$ cat src/rtl/trap_pkg.sv
// Shared trap-controller definitions: cause codes, FSM encoding and the
// priority-encoder result payload.
package trap_pkg;

   localparam int unsigned CODE_W = 6;

   localparam logic [CODE_W-1:0] CAUSE_MISALIGN   = 6'd0;
   localparam logic [CODE_W-1:0] CAUSE_ILLEGAL    = 6'd2;
   localparam logic [CODE_W-1:0] CAUSE_EBREAK     = 6'd3;
   localparam logic [CODE_W-1:0] CAUSE_ECALL_BASE = 6'd8;
   localparam logic [CODE_W-1:0] CAUSE_MEI        = 6'd11;
   localparam logic [CODE_W-1:0] CAUSE_MSI        = 6'd3;
   localparam logic [CODE_W-1:0] CAUSE_MTI        = 6'd7;

   localparam logic [1:0] IDLE     = 2'd0;
   localparam logic [1:0] TRAP     = 2'd1;
   localparam logic [1:0] REDIRECT = 2'd2;

   typedef struct packed {
      logic              take;
      logic              is_irq;
      logic [CODE_W-1:0] code;
   } trap_sel_t;

   // ECALL cause depends on the privilege level the call came from
   function automatic logic [CODE_W-1:0] ecall_code(input logic [1:0] priv);
      return CAUSE_ECALL_BASE + CODE_W'(priv);
   endfunction

endpackage

$ cat src/rtl/trap_ctrl_if.sv
// Commit-point, interrupt and CSR-file signals of the trap controller.
interface trap_ctrl_if #(
   parameter int unsigned XLEN = 64
);

   logic            COMMIT_VALID;
   logic [XLEN-1:0] COMMIT_PC;
   logic            EXC_MISALIGN;
   logic            EXC_ILLEGAL;
   logic            EXC_EBREAK;
   logic            EXC_ECALL;
   logic [1:0]      PRIV;
   logic            GLOBAL_IE;
   logic            IRQ_EXT;
   logic            IRQ_SW;
   logic            IRQ_TIMER;
   logic [2:0]      IRQ_EN;
   logic            KILL;
   logic            CS;
   logic [XLEN-1:0] CAUSE;
   logic [XLEN-1:0] NPC;
   logic            FLUSH;
   logic            REDIRECT;
   logic            BUSY;

   modport master (
      output COMMIT_VALID, COMMIT_PC, EXC_MISALIGN, EXC_ILLEGAL, EXC_EBREAK,
             EXC_ECALL, PRIV, GLOBAL_IE, IRQ_EXT, IRQ_SW, IRQ_TIMER, IRQ_EN,
      input  KILL, CS, CAUSE, NPC, FLUSH, REDIRECT, BUSY
   );

   modport slave (
      input  COMMIT_VALID, COMMIT_PC, EXC_MISALIGN, EXC_ILLEGAL, EXC_EBREAK,
             EXC_ECALL, PRIV, GLOBAL_IE, IRQ_EXT, IRQ_SW, IRQ_TIMER, IRQ_EN,
      output KILL, CS, CAUSE, NPC, FLUSH, REDIRECT, BUSY
   );

endinterface

$ cat src/rtl/trap_prio_enc.sv
// Fixed-priority trap selection: exceptions first, then eligible interrupts.
module trap_prio_enc
   import trap_pkg::*;
(
   input  logic       misalign,
   input  logic       illegal,
   input  logic       ebreak,
   input  logic       ecall,
   input  logic [2:0] irq,        // eligible interrupts {ext, timer, sw}
   input  logic [1:0] priv,
   output trap_sel_t  sel_c
);

   always_comb begin
      sel_c = '0;
      if (misalign) begin
         sel_c = '{take: 1'b1, is_irq: 1'b0, code: CAUSE_MISALIGN};
      end else if (illegal) begin
         sel_c = '{take: 1'b1, is_irq: 1'b0, code: CAUSE_ILLEGAL};
      end else if (ebreak) begin
         sel_c = '{take: 1'b1, is_irq: 1'b0, code: CAUSE_EBREAK};
      end else if (ecall) begin
         sel_c = '{take: 1'b1, is_irq: 1'b0, code: ecall_code(priv)};
      end else if (irq[2]) begin
         sel_c = '{take: 1'b1, is_irq: 1'b1, code: CAUSE_MEI};
      end else if (irq[0]) begin
         sel_c = '{take: 1'b1, is_irq: 1'b1, code: CAUSE_MSI};
      end else if (irq[1]) begin
         sel_c = '{take: 1'b1, is_irq: 1'b1, code: CAUSE_MTI};
      end
   end

endmodule

$ cat src/rtl/trap_ctrl.sv
// Trap controller: selects one trap per commit, pulses CS into the CSR file,
// then sequences flush and redirect. Define TRAP_CTRL_EDGE_IRQ_EN to make the
// external interrupt edge-captured instead of level-sensitive.
module trap_ctrl
   import trap_pkg::*;
#(
   parameter int unsigned XLEN = 64
) (
   input logic        CLK,
   input logic        RESET,
   trap_ctrl_if.slave bus
);

   localparam int unsigned PAD_W = XLEN - 1 - CODE_W;

   logic [1:0]      state;
   logic [1:0]      state_d;
   trap_sel_t       sel_c;
   logic [2:0]      irq_elig;
   logic            ext_src;
   logic            take;
   logic            enter_trap;
   logic            cs_q;
   logic            flush_q;
   logic            redirect_q;
   logic            busy_q;
   logic [XLEN-1:0] cause_q;
   logic [XLEN-1:0] npc_q;

`ifdef TRAP_CTRL_EDGE_IRQ_EN
   logic ext_prev;
   logic ext_pend;
   logic ext_clr;

   // A new rising edge wins over the clear from the trap it would otherwise miss
   assign ext_clr = enter_trap & sel_c.is_irq & (sel_c.code == CAUSE_MEI);

   always_ff @(posedge CLK) begin
      if (RESET) begin
         ext_prev <= 1'b0;
         ext_pend <= 1'b0;
      end else begin
         ext_prev <= bus.IRQ_EXT;
         ext_pend <= (ext_pend & ~ext_clr) | (bus.IRQ_EXT & ~ext_prev);
      end
   end

   assign ext_src = ext_pend;
`else
   assign ext_src = bus.IRQ_EXT;
`endif

   assign irq_elig = {ext_src & bus.IRQ_EN[2],
                      bus.IRQ_TIMER & bus.IRQ_EN[1],
                      bus.IRQ_SW & bus.IRQ_EN[0]} & {3{bus.GLOBAL_IE}};

   trap_prio_enc u_prio (
      .misalign (bus.EXC_MISALIGN & bus.COMMIT_VALID),
      .illegal  (bus.EXC_ILLEGAL  & bus.COMMIT_VALID),
      .ebreak   (bus.EXC_EBREAK   & bus.COMMIT_VALID),
      .ecall    (bus.EXC_ECALL    & bus.COMMIT_VALID),
      .irq      (irq_elig),
      .priv     (bus.PRIV),
      .sel_c    (sel_c)
   );

   assign take       = bus.COMMIT_VALID & sel_c.take;
   assign enter_trap = take & (state == IDLE) & ~RESET;

   // Next-state logic
   always_comb begin
      state_d = state;
      case (state)
         IDLE:     if (take) state_d = TRAP;
         TRAP:     state_d = REDIRECT;
         REDIRECT: state_d = IDLE;
         default:  state_d = IDLE;
      endcase
   end

   // State and registered outputs, decoded from the state being entered
   always_ff @(posedge CLK) begin
      if (RESET) begin
         state      <= IDLE;
         cs_q       <= 1'b0;
         flush_q    <= 1'b0;
         redirect_q <= 1'b0;
         busy_q     <= 1'b0;
         cause_q    <= '0;
         npc_q      <= '0;
      end else begin
         state      <= state_d;
         cs_q       <= (state_d == TRAP);
         flush_q    <= (state_d == TRAP) | (state_d == REDIRECT);
         redirect_q <= (state_d == REDIRECT);
         busy_q     <= (state_d != IDLE);
         if (enter_trap) begin
            cause_q <= {sel_c.is_irq, PAD_W'(0), sel_c.code};
            npc_q   <= bus.COMMIT_PC;
         end
      end
   end

   assign bus.KILL     = enter_trap;
   assign bus.CS       = cs_q;
   assign bus.FLUSH    = flush_q;
   assign bus.REDIRECT = redirect_q;
   assign bus.BUSY     = busy_q;
   assign bus.CAUSE    = cause_q;
   assign bus.NPC      = npc_q;

endmodule

$ cat src/flat_wrapper.sv
// flat-port wrapper written by rule: the top's interface ports become plain ports
module trap_ctrl_flat import trap_pkg::*;
#(
   parameter int unsigned XLEN = 64
)
  (CLK, RESET, bus_COMMIT_VALID, bus_COMMIT_PC, bus_EXC_MISALIGN, bus_EXC_ILLEGAL, bus_EXC_EBREAK, bus_EXC_ECALL, bus_PRIV, bus_GLOBAL_IE, bus_IRQ_EXT, bus_IRQ_SW, bus_IRQ_TIMER, bus_IRQ_EN, bus_KILL, bus_CS, bus_CAUSE, bus_NPC, bus_FLUSH, bus_REDIRECT, bus_BUSY);
  trap_ctrl_if #(.XLEN(XLEN)) bus_i ();
  input logic CLK;
  input logic RESET;
  input wire logic [$bits(bus_i.COMMIT_VALID)-1:0] bus_COMMIT_VALID;
  input wire logic [$bits(bus_i.COMMIT_PC)-1:0] bus_COMMIT_PC;
  input wire logic [$bits(bus_i.EXC_MISALIGN)-1:0] bus_EXC_MISALIGN;
  input wire logic [$bits(bus_i.EXC_ILLEGAL)-1:0] bus_EXC_ILLEGAL;
  input wire logic [$bits(bus_i.EXC_EBREAK)-1:0] bus_EXC_EBREAK;
  input wire logic [$bits(bus_i.EXC_ECALL)-1:0] bus_EXC_ECALL;
  input wire logic [$bits(bus_i.PRIV)-1:0] bus_PRIV;
  input wire logic [$bits(bus_i.GLOBAL_IE)-1:0] bus_GLOBAL_IE;
  input wire logic [$bits(bus_i.IRQ_EXT)-1:0] bus_IRQ_EXT;
  input wire logic [$bits(bus_i.IRQ_SW)-1:0] bus_IRQ_SW;
  input wire logic [$bits(bus_i.IRQ_TIMER)-1:0] bus_IRQ_TIMER;
  input wire logic [$bits(bus_i.IRQ_EN)-1:0] bus_IRQ_EN;
  output wire logic [$bits(bus_i.KILL)-1:0] bus_KILL;
  output wire logic [$bits(bus_i.CS)-1:0] bus_CS;
  output wire logic [$bits(bus_i.CAUSE)-1:0] bus_CAUSE;
  output wire logic [$bits(bus_i.NPC)-1:0] bus_NPC;
  output wire logic [$bits(bus_i.FLUSH)-1:0] bus_FLUSH;
  output wire logic [$bits(bus_i.REDIRECT)-1:0] bus_REDIRECT;
  output wire logic [$bits(bus_i.BUSY)-1:0] bus_BUSY;
  assign bus_i.COMMIT_VALID = bus_COMMIT_VALID;
  assign bus_i.COMMIT_PC = bus_COMMIT_PC;
  assign bus_i.EXC_MISALIGN = bus_EXC_MISALIGN;
  assign bus_i.EXC_ILLEGAL = bus_EXC_ILLEGAL;
  assign bus_i.EXC_EBREAK = bus_EXC_EBREAK;
  assign bus_i.EXC_ECALL = bus_EXC_ECALL;
  assign bus_i.PRIV = bus_PRIV;
  assign bus_i.GLOBAL_IE = bus_GLOBAL_IE;
  assign bus_i.IRQ_EXT = bus_IRQ_EXT;
  assign bus_i.IRQ_SW = bus_IRQ_SW;
  assign bus_i.IRQ_TIMER = bus_IRQ_TIMER;
  assign bus_i.IRQ_EN = bus_IRQ_EN;
  assign bus_KILL = bus_i.KILL;
  assign bus_CS = bus_i.CS;
  assign bus_CAUSE = bus_i.CAUSE;
  assign bus_NPC = bus_i.NPC;
  assign bus_FLUSH = bus_i.FLUSH;
  assign bus_REDIRECT = bus_i.REDIRECT;
  assign bus_BUSY = bus_i.BUSY;
  trap_ctrl #(.XLEN(XLEN)) u_core (.CLK(CLK), .RESET(RESET), .bus(bus_i));
endmodule
$ cat config.mk
export PLATFORM = ihp-sg13g2
export DESIGN_NAME = trap_ctrl_flat
export DESIGN_NICKNAME = d
export VERILOG_FILES = /design/src/rtl/trap_pkg.sv /design/src/rtl/trap_ctrl_if.sv /design/src/rtl/trap_prio_enc.sv /design/src/rtl/trap_ctrl.sv /design/src/flat_wrapper.sv
export SDC_FILE = /design/constraint.sdc
export NUM_CORES = 1
export LEC_CHECK = 0
export BUFFER_PORTS_ARGS = -buffer_cell sg13g2_buf_4
export CAP_MARGIN = 40
export CORE_MARGIN = 24
export CORE_UTILIZATION = 48
export CTS_BUF_LIST = sg13g2_buf_8
export DETAILED_ROUTE_END_ITERATION = 8
export HOLD_SLACK_MARGIN = 0.06
export PLACE_DENSITY = 0.84
export SLEW_MARGIN = 25
export SYNTH_ARGS = -nofsm -noshare
export SYNTH_HDL_FRONTEND = slang
export SYNTH_SLANG_ARGS = --single-unit
$ cat constraint.sdc
create_clock -name CLK -period 1.5 [get_ports CLK]
set_input_delay 0.3 -clock CLK [delete_from_list [all_inputs] [get_ports CLK]]
set_output_delay 0.3 -clock CLK [all_outputs]
set_load 0.05 [all_outputs]
==> key figures <==
Clock tree
  • Worst-skew pair later-pin latency: 220 ps
  • CTS root buffer: buf_8
  • Depth of the CTS H-tree: 4
  • CTS tree: done
  • CTS Buffer Depth: 2
  • Cts repair resizes: 0
  • Clk sinks: 72
  • Clk slew on worst S/H paths: 30 ps
  • Setup Fix Bufs, Post-CTS: 0
  • Hold-fix buffers, CTS: 0
  • TritonCTS buffer count: 17

Power and ir drop
  • Internal: between 3 and 4 mW
  • Gate power share: 15.7%
  • P_sw: approximately 1.0 mW
  • Leakage: 300 nW
  • Sequential Power Share: 56.3%
  • Maximum vdd drop: 8550 uV
  • Clk network pwr share: 28.0%
  • Cell area power density: 501 mW/mm^2
  • Switching Fraction: 21.5%

Critical path
  • Type of the worst setup path: in2out
  • CP max stage delay: 190 ps
  • Crit path launch type: input port
  • Worst path slowest cell: a221oi_1
  • CP Launch Point: bus_EXC_EBREAK
  • CP Cell Sequence: buf_4 > or3_1 > a221oi_1 > a21o_1 > buf_8 > inv_8 > buf_4
  • Most used cell, CP: buf_4
  • Crit path DAT: 1130 ps
  • CP Max Fanout: 8
  • CP required: 1200 ps
  • CP Capture Type: output pin
  • Worst r2r src: u_core.state[1]$_SDFF_PP0_

Timing
  • Period utilization: a little over nine tenths
  • Max-fanout violation count: 1
  • Final hold violations: 0
  • FMAX: 0.699 GHz
  • Minimum clock period: approximately 1400 ps
  • Setup Viol. Count Final: 0
  • Hold_ws: between 200 and 250 ps
  • Actual slew at the worst max-slew pin: 269 ps
  • Final Slew Violations: 0
  • Clock Skews: slightly below 4 ps
  • Max transition margin: between 80% and 90%

Final layout
  • Most frequent cells in the layout: buf_4, nand2_1, dfrbpq_1, tiehi, tielo
  • Non-filler cells, final: 660
  • Most common cell after layout, fill and taps aside: buf_4
  • ANT cells: 0
  • Layout cell share with drive strength beyond 1: 34.5%
  • Layout Nets: approximately 730
  • Area growth syn-to-layout: 47.7%

Synthesis
  • Post-synthesis register bit count: 72
  • Synth area leaders: dfrbpq_1, nand2_1, buf_1
  • Seq/Total Area, Yosys: 53.7%
  • Yosys cell types: 27
  • Mean post-synth cell area: 16.6 um^2
  • YS warnings: 1
  • Synth Instances: 395
  • Synthesized area: 0.00657 mm^2
  • Main synth FF type: dfrbpq_1
  • Top-area cell type share of the netlist area: 53.7%
  • Leading area contributor after synthesis: dfrbpq_1

Route
  • Post-detailed-route count of antenna-violating nets: 0
  • Via-to-Cell Ratio: 4.62
  • Via count: 3046
  • Avg WL per Cell: around 26 um
  • Detailed Route WL: around 17000 um
  • WL Metal2: just under 10000 um
  • Initial drt markers: 155
  • TritonRoute pass-1 iters: 4
  • DRC Markers: 0
  • Metal4 WL post-DR: 310 um
  • Metal3 wire length: 6870 um

Place
  • Number of port buffers: 153
  • Placed Instances: 630
  • DP HPWL: 14600 um
  • Routability Congestion: between 0.5 and 0.6

Global routing
  • Global route overflow: 0
  • Vias in the first global route: 3270
  • Initial antenna violation count: 0
  • First-pass GRT wire length: 24200 um
  • Largest net degree at the start of global routing: 17
  • GR Util All Layers: 8.30%

Floorplan
  • Initial core utilization: 49.7%
  • Core Area: 0.0132 mm^2
  • DIE HEIGHT: around 160 um
  • # IOs: 213
  • FP Rows: 30
  • Total Die Area: 0.0272 mm^2
  • # Taps: 0
  • Die X: 165 um

Worst hold path
  • Worst hold path class: in2reg
  • Worst Hold Launch: RESET

Flow run
  • Max_cap viols: 0

Run status
  • Failing checks: max-fanout violations
  • Status: complete, but fails checks
registers in the layout, indices dropped and copies added, names as in the netlist:
| register | count |
|---|---|
| u_core.bus.NPC | 64 |
| u_core.bus.CS | 1 |
| u_core.bus.BUSY | 1 |
| u_core.bus.CAUSE | 5 |
| u_core.state | 1 |
through the flow:
stage / instance area, um^2 / worst slack [ps] / power (mW) / TNS, ps / util, %
after detailed placement: 9230 / -18.0 / 3.51 / -25.5 / 69.8
after floorplan: 7510 / 205 / 3.27 / 0 / -
after global routing: 9710 / -0.956 / 5.03 / -0.956 / 73.4
final: 9710 / 68.4 / 4.86 / 0 / 73.4
after CTS: 9670 / 20.1 / 4.88 / 0 / 73.1
after global placement: 9230 / 53.7 / 3.49 / 0 / 69.8
kinds of logic after synthesis:
family / after synthesis / share of synthesized area (%)
and+or+nand+nor: 157 / 19.2
DFF: 72 / 53.7
AOI/OAI and AO/OA: 78 / 12.7
buffers and inverters: 86 / 14.2
other: 2 / 0.221
Yosys cell counts (2+ instances only):
| library cell | number |
|---|---|
| nand3_1 | 3 |
| o21ai_1 | 3 |
| a21oi_2 | 20 |
| and2_1 | 4 |
| a21oi_1 | 49 |
| nand2b_1 | 2 |
| buf_16 | 4 |
| or2_1 | 2 |
| a21o_1 | 2 |
| buf_8 | 7 |
| or3_1 | 2 |
| nor3_1 | 3 |
| nor2_1 | 5 |
| nand2_1 | 113 |
| nand2_2 | 20 |
| a22oi_1 | 3 |
| inv_1 | 2 |
| buf_4 | 5 |
| dfrbpq_1 | 72 |
| buf_1 | 67 |
cell type report:
cell class	instances	area [um^2]
clock inverters	8	43.5
flip-flops and latches	72	3530
multi-input cells	235	2090
fillers	596	3520
clock buffers	17	401
repair buffers	194	2660
tie cells	131	951
inverters	3	29.0
critical path, delay by kind of cell:
family | cells | cell delay, ps
AO/OA/AOI/OAI | 2 | 370
buffers and inverters | 4 | 290
AND/OR/NAND/NOR | 1 | 160
power by group through the flow:
stage	clock network (mW)	logic (mW)	registers [mW]
finish	1.36	0.761	2.74
global route	1.48	0.807	2.74
CTS	1.39	0.747	2.74
detailed placement	0	0.745	2.76
global placement	0	0.734	2.76
floorplan	0	0.386	2.89
path summary, 6_finish.rpt:
path | to | slack, ps | depth (start not counted)
min | u_core.bus.NPC[56]$_SDFFE_PP0P_ | 230 | 2
max | bus_KILL | 70 | 7
min reg2reg | u_core.state[1]$_SDFF_PP0_ | 300 | 1
max reg2reg | u_core.bus.NPC[60]$_SDFFE_PP0P_ | 360 | 9
routing by layer:
| metal | vias to the layer above | part of all wire (%) | global-route usage [%] |
|---|---|---|---|
| Metal4 | 0 | 1.8 | 0.202 |
| Metal3 | 49 | 40 | 11.9 |
| Metal1 | 1670 | - | - |
| Metal5 | - | 0 | 0 |
| Metal2 | 1327 | 58 | 22.3 |
(Power assumes the default switching activity.)
